==> src/rtl/stage_if_pc.sv <==
// ============================================================================
// stage_if_pc : instruction-fetch PC unit with stall, branch/exception redirect
// Revision 1.0 : parametrised successor of the fixed +4 fetch stage
// ============================================================================
`default_nettype none

module stage_if_pc #(
  parameter int                ADDR_W      = 32,
  parameter logic [ADDR_W-1:0] PC_INIT     = 32'hBFC0_0000,
  parameter int                INSTR_BYTES = 4
) (
  input  logic              cpu_clk_50M,
  input  logic              cpu_rst,
  output logic [ADDR_W-1:0] imaddr,
  output logic              imce,
  input  logic              im_ready,
  input  logic              stall_i,
  input  logic              br_taken_i,
  input  logic [ADDR_W-1:0] br_target_i,
  input  logic              exc_req_i,
  input  logic [ADDR_W-1:0] exc_target_i,
  output logic [ADDR_W-1:0] pc_o,
  output logic              pc_valid_o,
  output logic              adel_o
);

  localparam int ALIGN_W = $clog2(INSTR_BYTES);
  localparam logic [ADDR_W-1:0] C_INC = ADDR_W'(INSTR_BYTES);

  typedef enum logic [1:0] {
    ST_BOOT  = 2'd0,
    ST_FETCH = 2'd1,
    ST_ERR   = 2'd2
  } state_t;

  state_t            r_state,  w_state_n;
  logic [ADDR_W-1:0] r_imaddr, w_imaddr_n;
  logic [ADDR_W-1:0] r_pc,     w_pc_n;
  logic              r_pc_valid, w_pc_valid_n;
  logic              r_adel,   w_adel_n;
  logic              r_pend_v, w_pend_v_n;
  logic [ADDR_W-1:0] r_pend_t, w_pend_t_n;

  logic              w_imce;
  logic              w_accept;
  logic              w_redir;
  logic [ADDR_W-1:0] w_redir_tgt;
  logic              w_exc_mis;
  logic              w_redir_mis;

  // An older pending branch outranks a branch arriving on the accepting cycle.
  assign w_redir     = r_pend_v | br_taken_i;
  assign w_redir_tgt = r_pend_v ? r_pend_t : br_target_i;

  generate
    if (ALIGN_W > 0) begin : g_align_chk
      assign w_exc_mis   = |exc_target_i[ALIGN_W-1:0];
      assign w_redir_mis = |w_redir_tgt[ALIGN_W-1:0];
    end else begin : g_no_align_chk
      assign w_exc_mis   = 1'b0;
      assign w_redir_mis = 1'b0;
    end
  endgenerate

  assign w_imce   = (r_state == ST_FETCH) && !stall_i;
  assign w_accept = w_imce && im_ready;

  always_ff @(posedge cpu_clk_50M) begin
    if (cpu_rst) begin
      r_state    <= ST_BOOT;
      r_imaddr   <= PC_INIT;
      r_pc       <= '0;
      r_pc_valid <= 1'b0;
      r_adel     <= 1'b0;
      r_pend_v   <= 1'b0;
      r_pend_t   <= '0;
    end else begin
      r_state    <= w_state_n;
      r_imaddr   <= w_imaddr_n;
      r_pc       <= w_pc_n;
      r_pc_valid <= w_pc_valid_n;
      r_adel     <= w_adel_n;
      r_pend_v   <= w_pend_v_n;
      r_pend_t   <= w_pend_t_n;
    end
  end

  always_comb begin
    w_state_n    = r_state;
    w_imaddr_n   = r_imaddr;
    w_pc_n       = r_pc;
    w_pc_valid_n = r_pc_valid;
    w_adel_n     = r_adel;
    w_pend_v_n   = r_pend_v;
    w_pend_t_n   = r_pend_t;

    if (exc_req_i) begin
      // Exceptions redirect immediately, even while the request is blocked.
      w_pend_v_n = 1'b0;
      w_imaddr_n = exc_target_i;
      if (w_exc_mis) begin
        w_pc_n       = exc_target_i;
        w_pc_valid_n = 1'b1;
        w_adel_n     = 1'b1;
        w_state_n    = ST_ERR;
      end else begin
        w_pc_valid_n = 1'b0;
        w_adel_n     = 1'b0;
        w_state_n    = ST_FETCH;
      end
    end else begin
      case (r_state)
        ST_BOOT: begin
          w_state_n = ST_FETCH;
          if (br_taken_i) begin
            w_pend_v_n = 1'b1;
            w_pend_t_n = br_target_i;
          end
        end
        ST_FETCH: begin
          if (w_accept) begin
            w_pend_v_n = 1'b0;
            if (w_redir && w_redir_mis) begin
              w_imaddr_n   = w_redir_tgt;
              w_pc_n       = w_redir_tgt;
              w_pc_valid_n = 1'b1;
              w_adel_n     = 1'b1;
              w_state_n    = ST_ERR;
            end else begin
              w_pc_n       = r_imaddr;
              w_pc_valid_n = 1'b1;
              w_imaddr_n   = w_redir ? w_redir_tgt : (r_imaddr + C_INC);
            end
          end else if (br_taken_i) begin
            // Blocked: remember the newest branch, issue it after the next accept.
            w_pend_v_n = 1'b1;
            w_pend_t_n = br_target_i;
          end
        end
        ST_ERR: begin
          w_state_n = ST_ERR;
        end
        default: begin
          w_state_n = ST_ERR;
        end
      endcase
    end
  end

  assign imaddr     = r_imaddr;
  assign imce       = w_imce;
  assign pc_o       = r_pc;
  assign pc_valid_o = r_pc_valid;
  assign adel_o     = r_adel;

endmodule

`default_nettype wire

==> config.mk <==
export PLATFORM = ihp-sg13g2
export DESIGN_NAME = stage_if_pc
export DESIGN_NICKNAME = d
export VERILOG_FILES = /design/src/rtl/stage_if_pc.sv
export SDC_FILE = /design/constraint.sdc
export NUM_CORES = 1
export LEC_CHECK = 0
export BUFFER_PORTS_ARGS = -buffer_cell sg13g2_buf_2
export CORE_ASPECT_RATIO = 0.6
export CORE_MARGIN = 22
export CORE_UTILIZATION = 60
export CTS_BUF_LIST = sg13g2_buf_4
export DETAILED_ROUTE_END_ITERATION = 7
export PLACE_DENSITY = 0.86
export SLEW_MARGIN = 30
export SYNTH_ARGS = -nofsm -noshare
export SYNTH_HDL_FRONTEND = slang
export SYNTH_SLANG_ARGS = --single-unit
==> constraint.sdc <==
create_clock -name cpu_clk_50M -period 4 [get_ports cpu_clk_50M]
set_clock_uncertainty 0.1 [all_clocks]
set_input_delay 0.8 -clock cpu_clk_50M [delete_from_list [all_inputs] [get_ports cpu_clk_50M]]
set_output_delay 0.8 -clock cpu_clk_50M [all_outputs]
set_load 0.1 [all_outputs]
==> flow_summary.yaml, run 1 <==
final_layout:
  fillers: 963
  fin_cells: 1075
  utilization: 0.729
  nets: 1136
  diodes: 0
  drive_gt1_frac: 0.147
  final_common_cell: "buf_2"
  layout_common_cells: "buf_2 (136), nand2_1 (116), dfrbpq_1 (101), tiehi (101), a21oi_1 (99)"
  area_growth_pct: 16.7
floorplanning:
  core_area_sq_mm: 0.0194
  die_h_um: 154
  rows: 28
  dieArea_sq_mm: 0.0350
  start_util: 0.624
  tap_cells: 0
  die_width_um: 227
  ios: 137
logic_synthesis:
  syn-cell-area_sq_mm: 0.0121
  syn_area_per_cell_sq_um: 15.0
  syn_inst: 808
  seq_area_frac_synth: 0.409
  synth-seq-cells: 101
  synth_cell_types: 33
  synth_flop_cell: "dfrbpq_1"
  yosys_warnings: 1
clock_network:
  cts_tree: "built"
  cts_root_buffer: "buf_4"
  insertion_delay_ps: 310
  cts_setup_buffers: 0
  clkSinkCount: 101
  cts_buffer_depth: 2
  cts.htree.levels: 4
  postCtsHoldBufs: 0
  post_cts_resized: 0
  cts.clk_slew.worst_paths_ps: 50
  cts_buffers: 17
routing:
  route.metal4.wl_um: 1370
  firstDrtPassIters: 4
  wl_metal3_um: 15300
  wire_per_inst_um: 28.5
  drc: 0
  wl_metal2_um: 13900
  highest_layer: "Metal5"
  routed_via_density: 6.22
  wl_um: 30600
  antenna_left: 0
  via_count: 6687
  drtIter0Drc: 446
critical_path:
  timing_worst_setup_path_type: "primary input to flip-flop"
  cp_cell_sequence: "buf_2 > nor2b_1 > nand3_1 > buf_1 > a21oi_1 > buf_1 > buf_1 > o21ai_1 > nor2_1"
  cp_slowest_cell: "a21oi_1"
  cp_num_buf_inv: 4
  max_stage_delay_ps: 350
  crit_fanout: 8
  start_kind: "primary input"
  cp_common_cell: "buf_1"
  end_kind: "flip-flop"
  cp_top_family: "buffers and inverters"
  crit_required_ps: 4070
  cp.arrival_ps: 2480
placed_design:
  io_buffers: 136
  dp_hpwl_um: 25000
  gp_congestion: 0.530
  dp.cells: 1047
power_and_ir_drop:
  vdd_drop_max_uv: 3980
  p_per_area_mw_per_mm2: 167
  power_leakage_nw: 390
hold_path:
  min_path_type: "flip-flop to flip-flop"
timing:
  hold_viol_final: 0
  fanout_violations: 1
  fin_crit_ps: 2410
  fmax_mhz: 414
  max_slew_margin: 0.810
  worst_slew_pin_slew_ps: 476
  slew_violations: 0
  setup-violations-final: 0
  fin_hold_ws_ps: 207
  fin_crit_sh: 0.604
  rsz0062_at_grt: "false"
  finalSetupTns_ps: 0
outcome:
  violations: "fanout limit"
  status: "finished with violations"
grt:
  gr-total-overflow: 0
  grt_start_max_net_pins: 17
  grt_pass1_wl_um: 46000
  antenna_found_initial: 0
  track_usage: 0.115
  first_global_vias: 6668
flow_run:
  drv_cap: 0
tightest hold or removal path, cell delays in order, from the launching register on:
cell,delay [ps]
dfrbpq_1,190
nand2_1,40
a21oi_1,50
kinds of logic (layout without fill, tap and decap cells):
kind of cell    count (synthesis)  after routing  synth area share
simple gates                  290            290             0.204
compound gates                234            234             0.196
other cells                     1            101          0.000601
flops                         101            101             0.409
buf+inv                       109            276            0.0838
mux                            63             63            0.0947
xor+xnor                       10             10            0.0120
layout make-up:
class	count	area, sq um	share of cell area
multi-input combinational	597	6120	0.434
clock inverter	11	59.9	0.00425
tie	101	733	0.0520
inverter	28	152	0.0108
timing repair buffer	220	1840	0.131
sequential	101	4950	0.351
clock buffer	17	247	0.0175
state kept, by name (all words and copies together) (netlist names):
register,flops
r_pend_v,1
pc_o,32
pc_valid_o,1
r_pend_t,32
imaddr,32
r_state,2
adel_o,1
cells in the mapped netlist, types with 3 or more instances:
cell type | instances | area share
and3_1 | 6 | 0.0063
nor3_1 | 15 | 0.011
nor4_1 | 12 | 0.011
and4_1 | 5 | 0.0060
buf_8 | 14 | 0.027
and2_1 | 22 | 0.017
dfrbpq_1 | 101 | 0.41
a22oi_1 | 3 | 0.0027
nand3_1 | 19 | 0.014
mux2_1 | 62 | 0.093
buf_2 | 8 | 0.0060
a21o_1 | 16 | 0.017
buf_1 | 55 | 0.033
a21oi_1 | 99 | 0.074
nor2b_1 | 6 | 0.0045
or2_1 | 6 | 0.0045
a221oi_1 | 33 | 0.040
inv_1 | 28 | 0.013
nand2b_1 | 20 | 0.015
buf_4 | 4 | 0.0048
o21ai_1 | 83 | 0.062
nor2_1 | 46 | 0.028
xnor2_1 | 9 | 0.011
nand2_1 | 116 | 0.070
nand4_1 | 12 | 0.011
final timing paths:
check / endpoint / startpoint / cells past startpoint / slack [ps]
worst min register to register: r_pend_t[25]$_SDFFE_PP0P_ / r_pend_t[25]$_SDFFE_PP0P_ / 2 / 210
worst max register to register: pc_o[31]$_SDFFE_PP0P_ / r_state[0]$_SDFFE_PP0P_ / 8 / 1920
worst min-delay path: r_pend_t[25]$_SDFFE_PP0P_ / r_pend_t[25]$_SDFFE_PP0P_ / 2 / 210
worst max-delay path: pc_o[31]$_SDFFE_PP0P_ / stall_i / 9 / 1590
layer usage:
metal,vias to the layer above,GRT usage
Metal4,7,0.000127
Metal2,3056,0.256
Metal3,294,0.208
Metal1,3330,-
Metal5,-,0
where the power goes:
group	switching, mW	internal [mW]
registers	0.0348	1.43
clock network	0.234	0.164
logic	0.354	0.143
per-stage QoR:
stage / area [sq um] / worst slack (ps) / total power, mW
finish: 14100 / 1590 / 2.36
floorplan: 12800 / 1820 / 1.85
CTS: 14100 / 1620 / 2.36
detailed placement: 13800 / 1300 / 1.97
global route: 14100 / 1500 / 2.43
global placement: 13800 / 1390 / 1.96
No activity file was read; power rests on OpenSTA's default activity.
==> run 2, diff against run 1 <==
--- a/config.mk
+++ b/config.mk
@@ -5,13 +5,14 @@
 export SDC_FILE = /design/constraint.sdc
 export NUM_CORES = 1
 export LEC_CHECK = 0
+export ABC_AREA = 1
 export BUFFER_PORTS_ARGS = -buffer_cell sg13g2_buf_2
 export CORE_ASPECT_RATIO = 0.6
 export CORE_MARGIN = 22
-export CORE_UTILIZATION = 60
+export CORE_UTILIZATION = 57
 export CTS_BUF_LIST = sg13g2_buf_4
 export DETAILED_ROUTE_END_ITERATION = 7
-export PLACE_DENSITY = 0.86
+export PLACE_DENSITY = 0.84
 export SLEW_MARGIN = 30
 export SYNTH_ARGS = -nofsm -noshare
 export SYNTH_HDL_FRONTEND = slang
==> constraint.sdc (replaced) <==
create_clock -name cpu_clk_50M -period 2.3 [get_ports cpu_clk_50M]
set_clock_uncertainty 0.1 [all_clocks]
set_input_delay 0.46 -clock cpu_clk_50M [delete_from_list [all_inputs] [get_ports cpu_clk_50M]]
set_output_delay 0.46 -clock cpu_clk_50M [all_outputs]
set_load 0.1 [all_outputs]
==> run 2 against run 1 <==
Net effect:
- the run ends with fanout limit, setup timing unresolved
- largest power group unchanged
- sequential share of layout area grew 2.1 points
- synthesized area is 11% lower
- critical path type is now flip-flop to flip-flop
- critical path depth rose by 7
- register-to-register slack worse by 1900 ps
- via count decreased by 4.2%
- flip-flop and latch count stayed put
- utilization increased by 0.88 points
- routed wire length is 12% lower
- synthesized cell count down 6.6%
- count of clock-buffer cells in the layout unchanged
==> flow_summary.yaml, run 2 <==
critical_path:
  crit_fanout: 5
  cp_slowest_cell: "dfrbpq_2"
  cp_num_buf_inv: 1
  crit_required_ps: 2390
  timing_worst_setup_path_type: "flip-flop to flip-flop"
  max_stage_delay_ps: 220
  start_kind: "flip-flop"
  cp_common_cell: "nor3_2"
  cp.arrival_ps: 2400
  cp_top_family: "simple AND/OR/NAND/NOR gates"
  cp_cell_sequence: "nand2_2 > nor3_2 > nand4_1 > nor3_2 > nand4_1 > nor3_2 > nand4_1 > nor3_2 > nand4_1 > buf_2 > nor3_2 > nand3_1 > nand2_1 > nand3_1 > nand2_1 > a21oi_2"
  end_kind: "flip-flop"
final_layout:
  final_common_cell: "a21oi_1"
  register_area_sq_mm: 0.00496
  multiInputGateArea_sq_mm: 0.00487
  drive_gt1_frac: 0.175
  nets: 1126
  layout_common_cells: "a21oi_1 (158), buf_2 (143), o21ai_1 (137)"
  area_growth_pct: 23.7
  diodes: 0
  fillers: 887
logic_synthesis:
  seq_area_frac_synth: 0.459
  syn-cell-area_sq_mm: 0.0108
  syn_area_per_cell_sq_um: 14.3
  synthTopCellsByCount: "a21oi_1 (158), o21ai_1 (137), dfrbpq_1 (101), nand2_1 (90), inv_1 (70)"
  synth-seq-cells: 101
  synth_top_cell_by_area: "dfrbpq_1"
  syn_inst: 755
  yosys_warnings: 1
  netlist_top_cells_area: "dfrbpq_1 (46%), a21oi_1 (13%), o21ai_1 (12%)"
  yosysMostFrequentCell: "a21oi_1"
  synth_cell_types: 28
  synth_top_cell_area_share: 0.459
  synth_flop_cell: "dfrbpq_1"
timing:
  fin_crit_ps: 2310
  fanout_violations: 1
  rsz0062_at_grt: "true"
  fin_ws_ps: -5.89
  fin_crit_sh: 1.00
  fmax_mhz: 434
  hold_viol_final: 0
  setup-violations-final: 1
  worst_slew_pin_slew_ps: 236
  finalSetupTns_ps: -5.89
  slew_violations: 0
  max_slew_margin: 0.906
clock_network:
  cts_buffer_depth: 2
  cts_buffers: 17
  insertion_delay_ps: 320
  cts_root_buffer: "buf_4"
  clkSinkCount: 101
  cts_tree: "built"
  cts.clk_slew.worst_paths_ps: 70
  cts.htree.levels: 4
placed_design:
  dp_hpwl_um: 22100
  io_buffers: 136
  gp_congestion: 0.546
routing:
  drtIter0Drc: 359
  via_count: 6406
  antenna_left: 0
  wl_metal3_um: 12500
  wire_per_inst_um: 25.3
  routed_via_density: 5.99
  wl_metal2_um: 13200
  firstDrtPassIters: 5
  drc: 0
  route.metal4.wl_um: 1270
  wl_um: 27000
outcome:
  violations: "fanout limit, setup timing"
  status: "finished with violations"
floorplanning:
  tap_cells: 0
  start_util: 0.596
  die_h_um: 150
  dieArea_sq_mm: 0.0333
  core_area_sq_mm: 0.0181
  die_width_um: 221
  rows: 27
  ios: 137
power_and_ir_drop:
  p_per_area_mw_per_mm2: 318
  p_total_mw: 4.23
  vdd_drop_max_uv: 10300
  power_leakage_nw: 354
hold_path:
  min_path_type: "flip-flop to flip-flop"
grt:
  first_global_vias: 6330
  antenna_found_initial: 0
  grt_pass1_wl_um: 40800
  grt_start_max_net_pins: 17
  gr-total-overflow: 0
  track_usage: 0.108
flow_run:
  drv_cap: 0
-- run 2: cell count changes in the layout (fill, tap and decap cells not counted), sizes merged, moves of 23 or more --
cell   previous run  this run
o21ai            83       137
a22oi             3        39
nor2             47        15
buf             237       261
nand2           116        93
a21oi            99       159
inv              39        87
mux2             63         0
-- run 2: final timing paths --
kind,startpoint,to,slack [ps],cells after the start
hold / removal,adel_o$_SDFFE_PP0P_,adel_o$_SDFFE_PP0P_,200,2
setup / recovery,imaddr[2]$_SDFFE_PP0P_,imaddr[30]$_SDFFE_PP0P_,-6,16
setup reg to reg,imaddr[2]$_SDFFE_PP0P_,imaddr[30]$_SDFFE_PP0P_,-6,16
hold reg to reg,adel_o$_SDFFE_PP0P_,adel_o$_SDFFE_PP0P_,200,2
-- run 2: what timing repair did --
| item | CTS | global route |
|---|---|---|
| pin swaps | 2 | 7 |
| gates cloned | 0 | 0 |
| setup buffers | 3 | 6 |
| resized for setup | 0 | 1 |
| hold buffers | 0 | 0 |
| setup endpoints to repair | 4 | 8 |
-- run 2: final cells by class --
cell class	count	area share
tie	101	0.0550
sequential	101	0.372
inverter	72	0.0298
clock buffer	17	0.0185
timing repair buffer	244	0.153
multi-input combinational	519	0.366
clock inverter	15	0.00613
-- run 2: cell families after synthesis --
family                    share of synthesized area
and+or+nand+nor                               0.122
other                                      0.000674
AOI/OAI and AO/OA                             0.316
DFF                                           0.459
buffers and inverters                        0.0893
xor gates and xnor gates                     0.0121
-- run 2: report_power, final --
group / internal (mW) / total [mW] / switching, mW
combinational: 0.225 / 0.933 / 0.708
clock: 0.291 / 0.717 / 0.426
sequential: 2.52 / 2.58 / 0.0610
total: 3.04 / 4.23 / 1.19
-- run 2: stage by stage --
stage	hold WS, ps	cells	utilization	area, sq um	setup slack [ps]
after floorplan	167	855	-	11500	-74.1
after global placement	179	1029	0.716	12900	43.8
after detailed placement	183	1029	0.716	12900	-16.3
after CTS	198	1064	0.735	13300	5.46
after global routing	215	1069	0.737	13300	-149
final	197	1069	0.737	13300	-5.89
-- run 2: per-layer routing --
layer / global-route usage / share of wire
Metal3: 0.177 / 0.46
Metal4: 0.00151 / 0.047
Metal5: 0 / 0.0016
Metal2: 0.263 / 0.49
-- run 2: worst min-delay path, delay by kind of cell (launching register included) --
kind / cells / cell delay [ps]
and+or+nand+nor: 1 / 30
AOI/OAI and AO/OA: 1 / 50
DFF: 1 / 190
==> run 3, diff against run 2 <==
--- a/config.mk
+++ b/config.mk
@@ -9,10 +9,10 @@
 export BUFFER_PORTS_ARGS = -buffer_cell sg13g2_buf_2
 export CORE_ASPECT_RATIO = 0.6
 export CORE_MARGIN = 22
-export CORE_UTILIZATION = 57
+export CORE_UTILIZATION = 55
 export CTS_BUF_LIST = sg13g2_buf_4
 export DETAILED_ROUTE_END_ITERATION = 7
-export PLACE_DENSITY = 0.84
+export PLACE_DENSITY = 0.81
 export SLEW_MARGIN = 30
 export SYNTH_ARGS = -nofsm -noshare
 export SYNTH_HDL_FRONTEND = slang
==> run 3 against run 2 <==
Net effect:
- the flow still finishes with violations (fanout limit, setup timing)
- design area rose by 1.3%
- critical path depth rose by 1
- global-route usage fell by 0.62 points
- count of clock-buffer cells in the layout did not move
- sequential share of layout area fell by 0.48 points
- clock power fell by 2%
- worst setup slack got worse by 14 ps
- final cell count rose by 2.0%
- routed wire length fell by 0.20%
==> flow_summary.yaml, run 3 (same netlist as run 2, synthesis figures left out) <==
grt:
  gr-total-overflow: 0
  grt_pass1_wl_um: 40300
  grt_start_max_net_pins: 17
  grtUsagemetal4: 0.00464
  grtUsagemetal3: 0.179
  antenna_found_initial: 0
  track_usage: 0.101
  first_global_vias: 6334
  metal2_usage: 0.228
  grt-busiest-layer: "Metal2"
routing:
  antenna_left: 0
  drc: 0
  wl_um: 27000
  drtIter0Drc: 411
  wire_per_inst_um: 24.7
  firstDrtPassIters: 4
  via_count: 6358
  routed_via_density: 5.83
critical_path:
  cp_slowest_cell: "dfrbpq_2"
  start_kind: "flip-flop"
  end_kind: "flip-flop"
  cp.arrival_ps: 2400
  crit_fanout: 4
  cp_num_buf_inv: 4
  max_stage_delay_ps: 230
  crit_required_ps: 2380
  cp_cell_sequence: "inv_4 > nor3_2 > nand4_1 > nor3_2 > nand4_1 > buf_2 > nor3_2 > nand4_1 > nor3_2 > nand4_1 > buf_2 > nor4_2 > buf_1 > nand2_2 > xnor2_1 > o21ai_1 > nand2_1"
  timing_worst_setup_path_type: "flip-flop to flip-flop"
  cp_top_family: "simple AND/OR/NAND/NOR gates"
timing:
  fin_crit_sh: 1.01
  fanout_violations: 1
  fin_crit_ps: 2320
  fmax_mhz: 431
  worst_slew_pin_slew_ps: 296
  max_slew_margin: 0.882
  slew_violations: 0
  fin_ws_ps: -20.2
  rsz0062_at_grt: "true"
  hold_viol_final: 0
  setup-violations-final: 1
clock_network:
  postCtsHoldBufs: 0
  cts_buffers: 17
  clkSinkCount: 101
  insertion_delay_ps: 310
  cts.clk_slew.worst_paths_ps: 60
  cts_buffer_depth: 2
  cts.htree.levels: 4
  cts_tree: "built"
  cts_root_buffer: "buf_4"
flow_run:
  drv_cap: 0
power_and_ir_drop:
  vdd_drop_max_uv: 6300
  power_leakage_nw: 408
  p_per_area_mw_per_mm2: 313
floorplanning:
  dieArea_sq_mm: 0.0342
  tap_cells: 0
  rows: 28
  die_width_um: 225
  ios: 137
  die_h_um: 152
  core_area_sq_mm: 0.0191
  start_util: 0.564
final_layout:
  utilization: 0.707
  diodes: 0
  fin_area_sq_mm: 0.0135
  final_common_cell: "a21oi_1"
  layout_common_cells: "a21oi_1 (158), buf_2 (147), o21ai_1 (137)"
  drive_gt1_frac: 0.175
  area_growth_pct: 25.3
  nets: 1147
outcome:
  status: "finished with violations"
  violations: "fanout limit, setup timing"
placed_design:
  placed_area_sq_mm: 0.0129
  gp_congestion: 0.555
  io_buffers: 136
  dp_hpwl_um: 21800
hold_path:
  min_path_type: "flip-flop to flip-flop"
[run 3: cell types whose count changed in the layout (fill, tap and decap cells not counted), sizes merged]
| cell | before | now |
|---|---|---|
| buf | 261 | 282 |
[run 3: layout make-up]
cell class	instances	area [sq um]
Timing Repair Buffer	265	2200
Fill cell	993	5600
Sequential cell	101	4960
Tie cell	101	733
Clock buffer	17	247
Clock inverter	15	81.6
Multi-Input combinational cell	519	4870
Inverter	72	403
[run 3: timing repair]
item	4_1_cts	5_1_grt
resized for setup	0	4
pin swaps	1	8
endpoints found under the setup margin	5	10
setup buffers	4	26
cloned	0	0
[run 3: routing by layer]
metal   vias to the layer above  routed length [um]
Metal3                      210               12800
Metal1                     3280                   -
Metal2                     2866               13000
Metal4                        2                1160
Metal5                        -                   1
[run 3: path summary, 6_finish.rpt]
check / start / to / slack, ps / cells past startpoint
min reg2reg: r_pend_t[3]$_SDFFE_PP0P_ / r_pend_t[3]$_SDFFE_PP0P_ / 200 / 2
max: imaddr[4]$_SDFFE_PP0P_ / imaddr[28]$_SDFFE_PP1P_ / -20 / 17
min: r_pend_t[3]$_SDFFE_PP0P_ / r_pend_t[3]$_SDFFE_PP0P_ / 200 / 2
max reg2reg: imaddr[4]$_SDFFE_PP0P_ / imaddr[28]$_SDFFE_PP1P_ / -20 / 17
[run 3: worst register-to-register path: cells and delay by family, from the launching register on]
family	cells	stage delay (ps)
compound gates	1	100
xor+xnor	1	100
buf+inv	4	400
flops	1	230
simple gates	11	1290
[run 3: metrics by stage]
stage	hold WS (ps)	total power [mW]	std cells	setup TNS, ps	setup slack, ps
after floorplan	167	3.27	855	-202	-74.1
after global placement	177	3.53	1028	-16.1	-16.1
after detailed placement	184	3.54	1028	-253	-89.0
after CTS	200	4.23	1064	0	9.25
after global routing	219	4.38	1090	-1210	-194
final	195	4.23	1090	-20.2	-20.2
[run 3: where the power goes]
group | internal [mW] | switching, mW | total [mW]
Clock | 0.291 | 0.413 | 0.704
Sequential | 2.52 | 0.0618 | 2.58
Combinational | 0.229 | 0.711 | 0.940
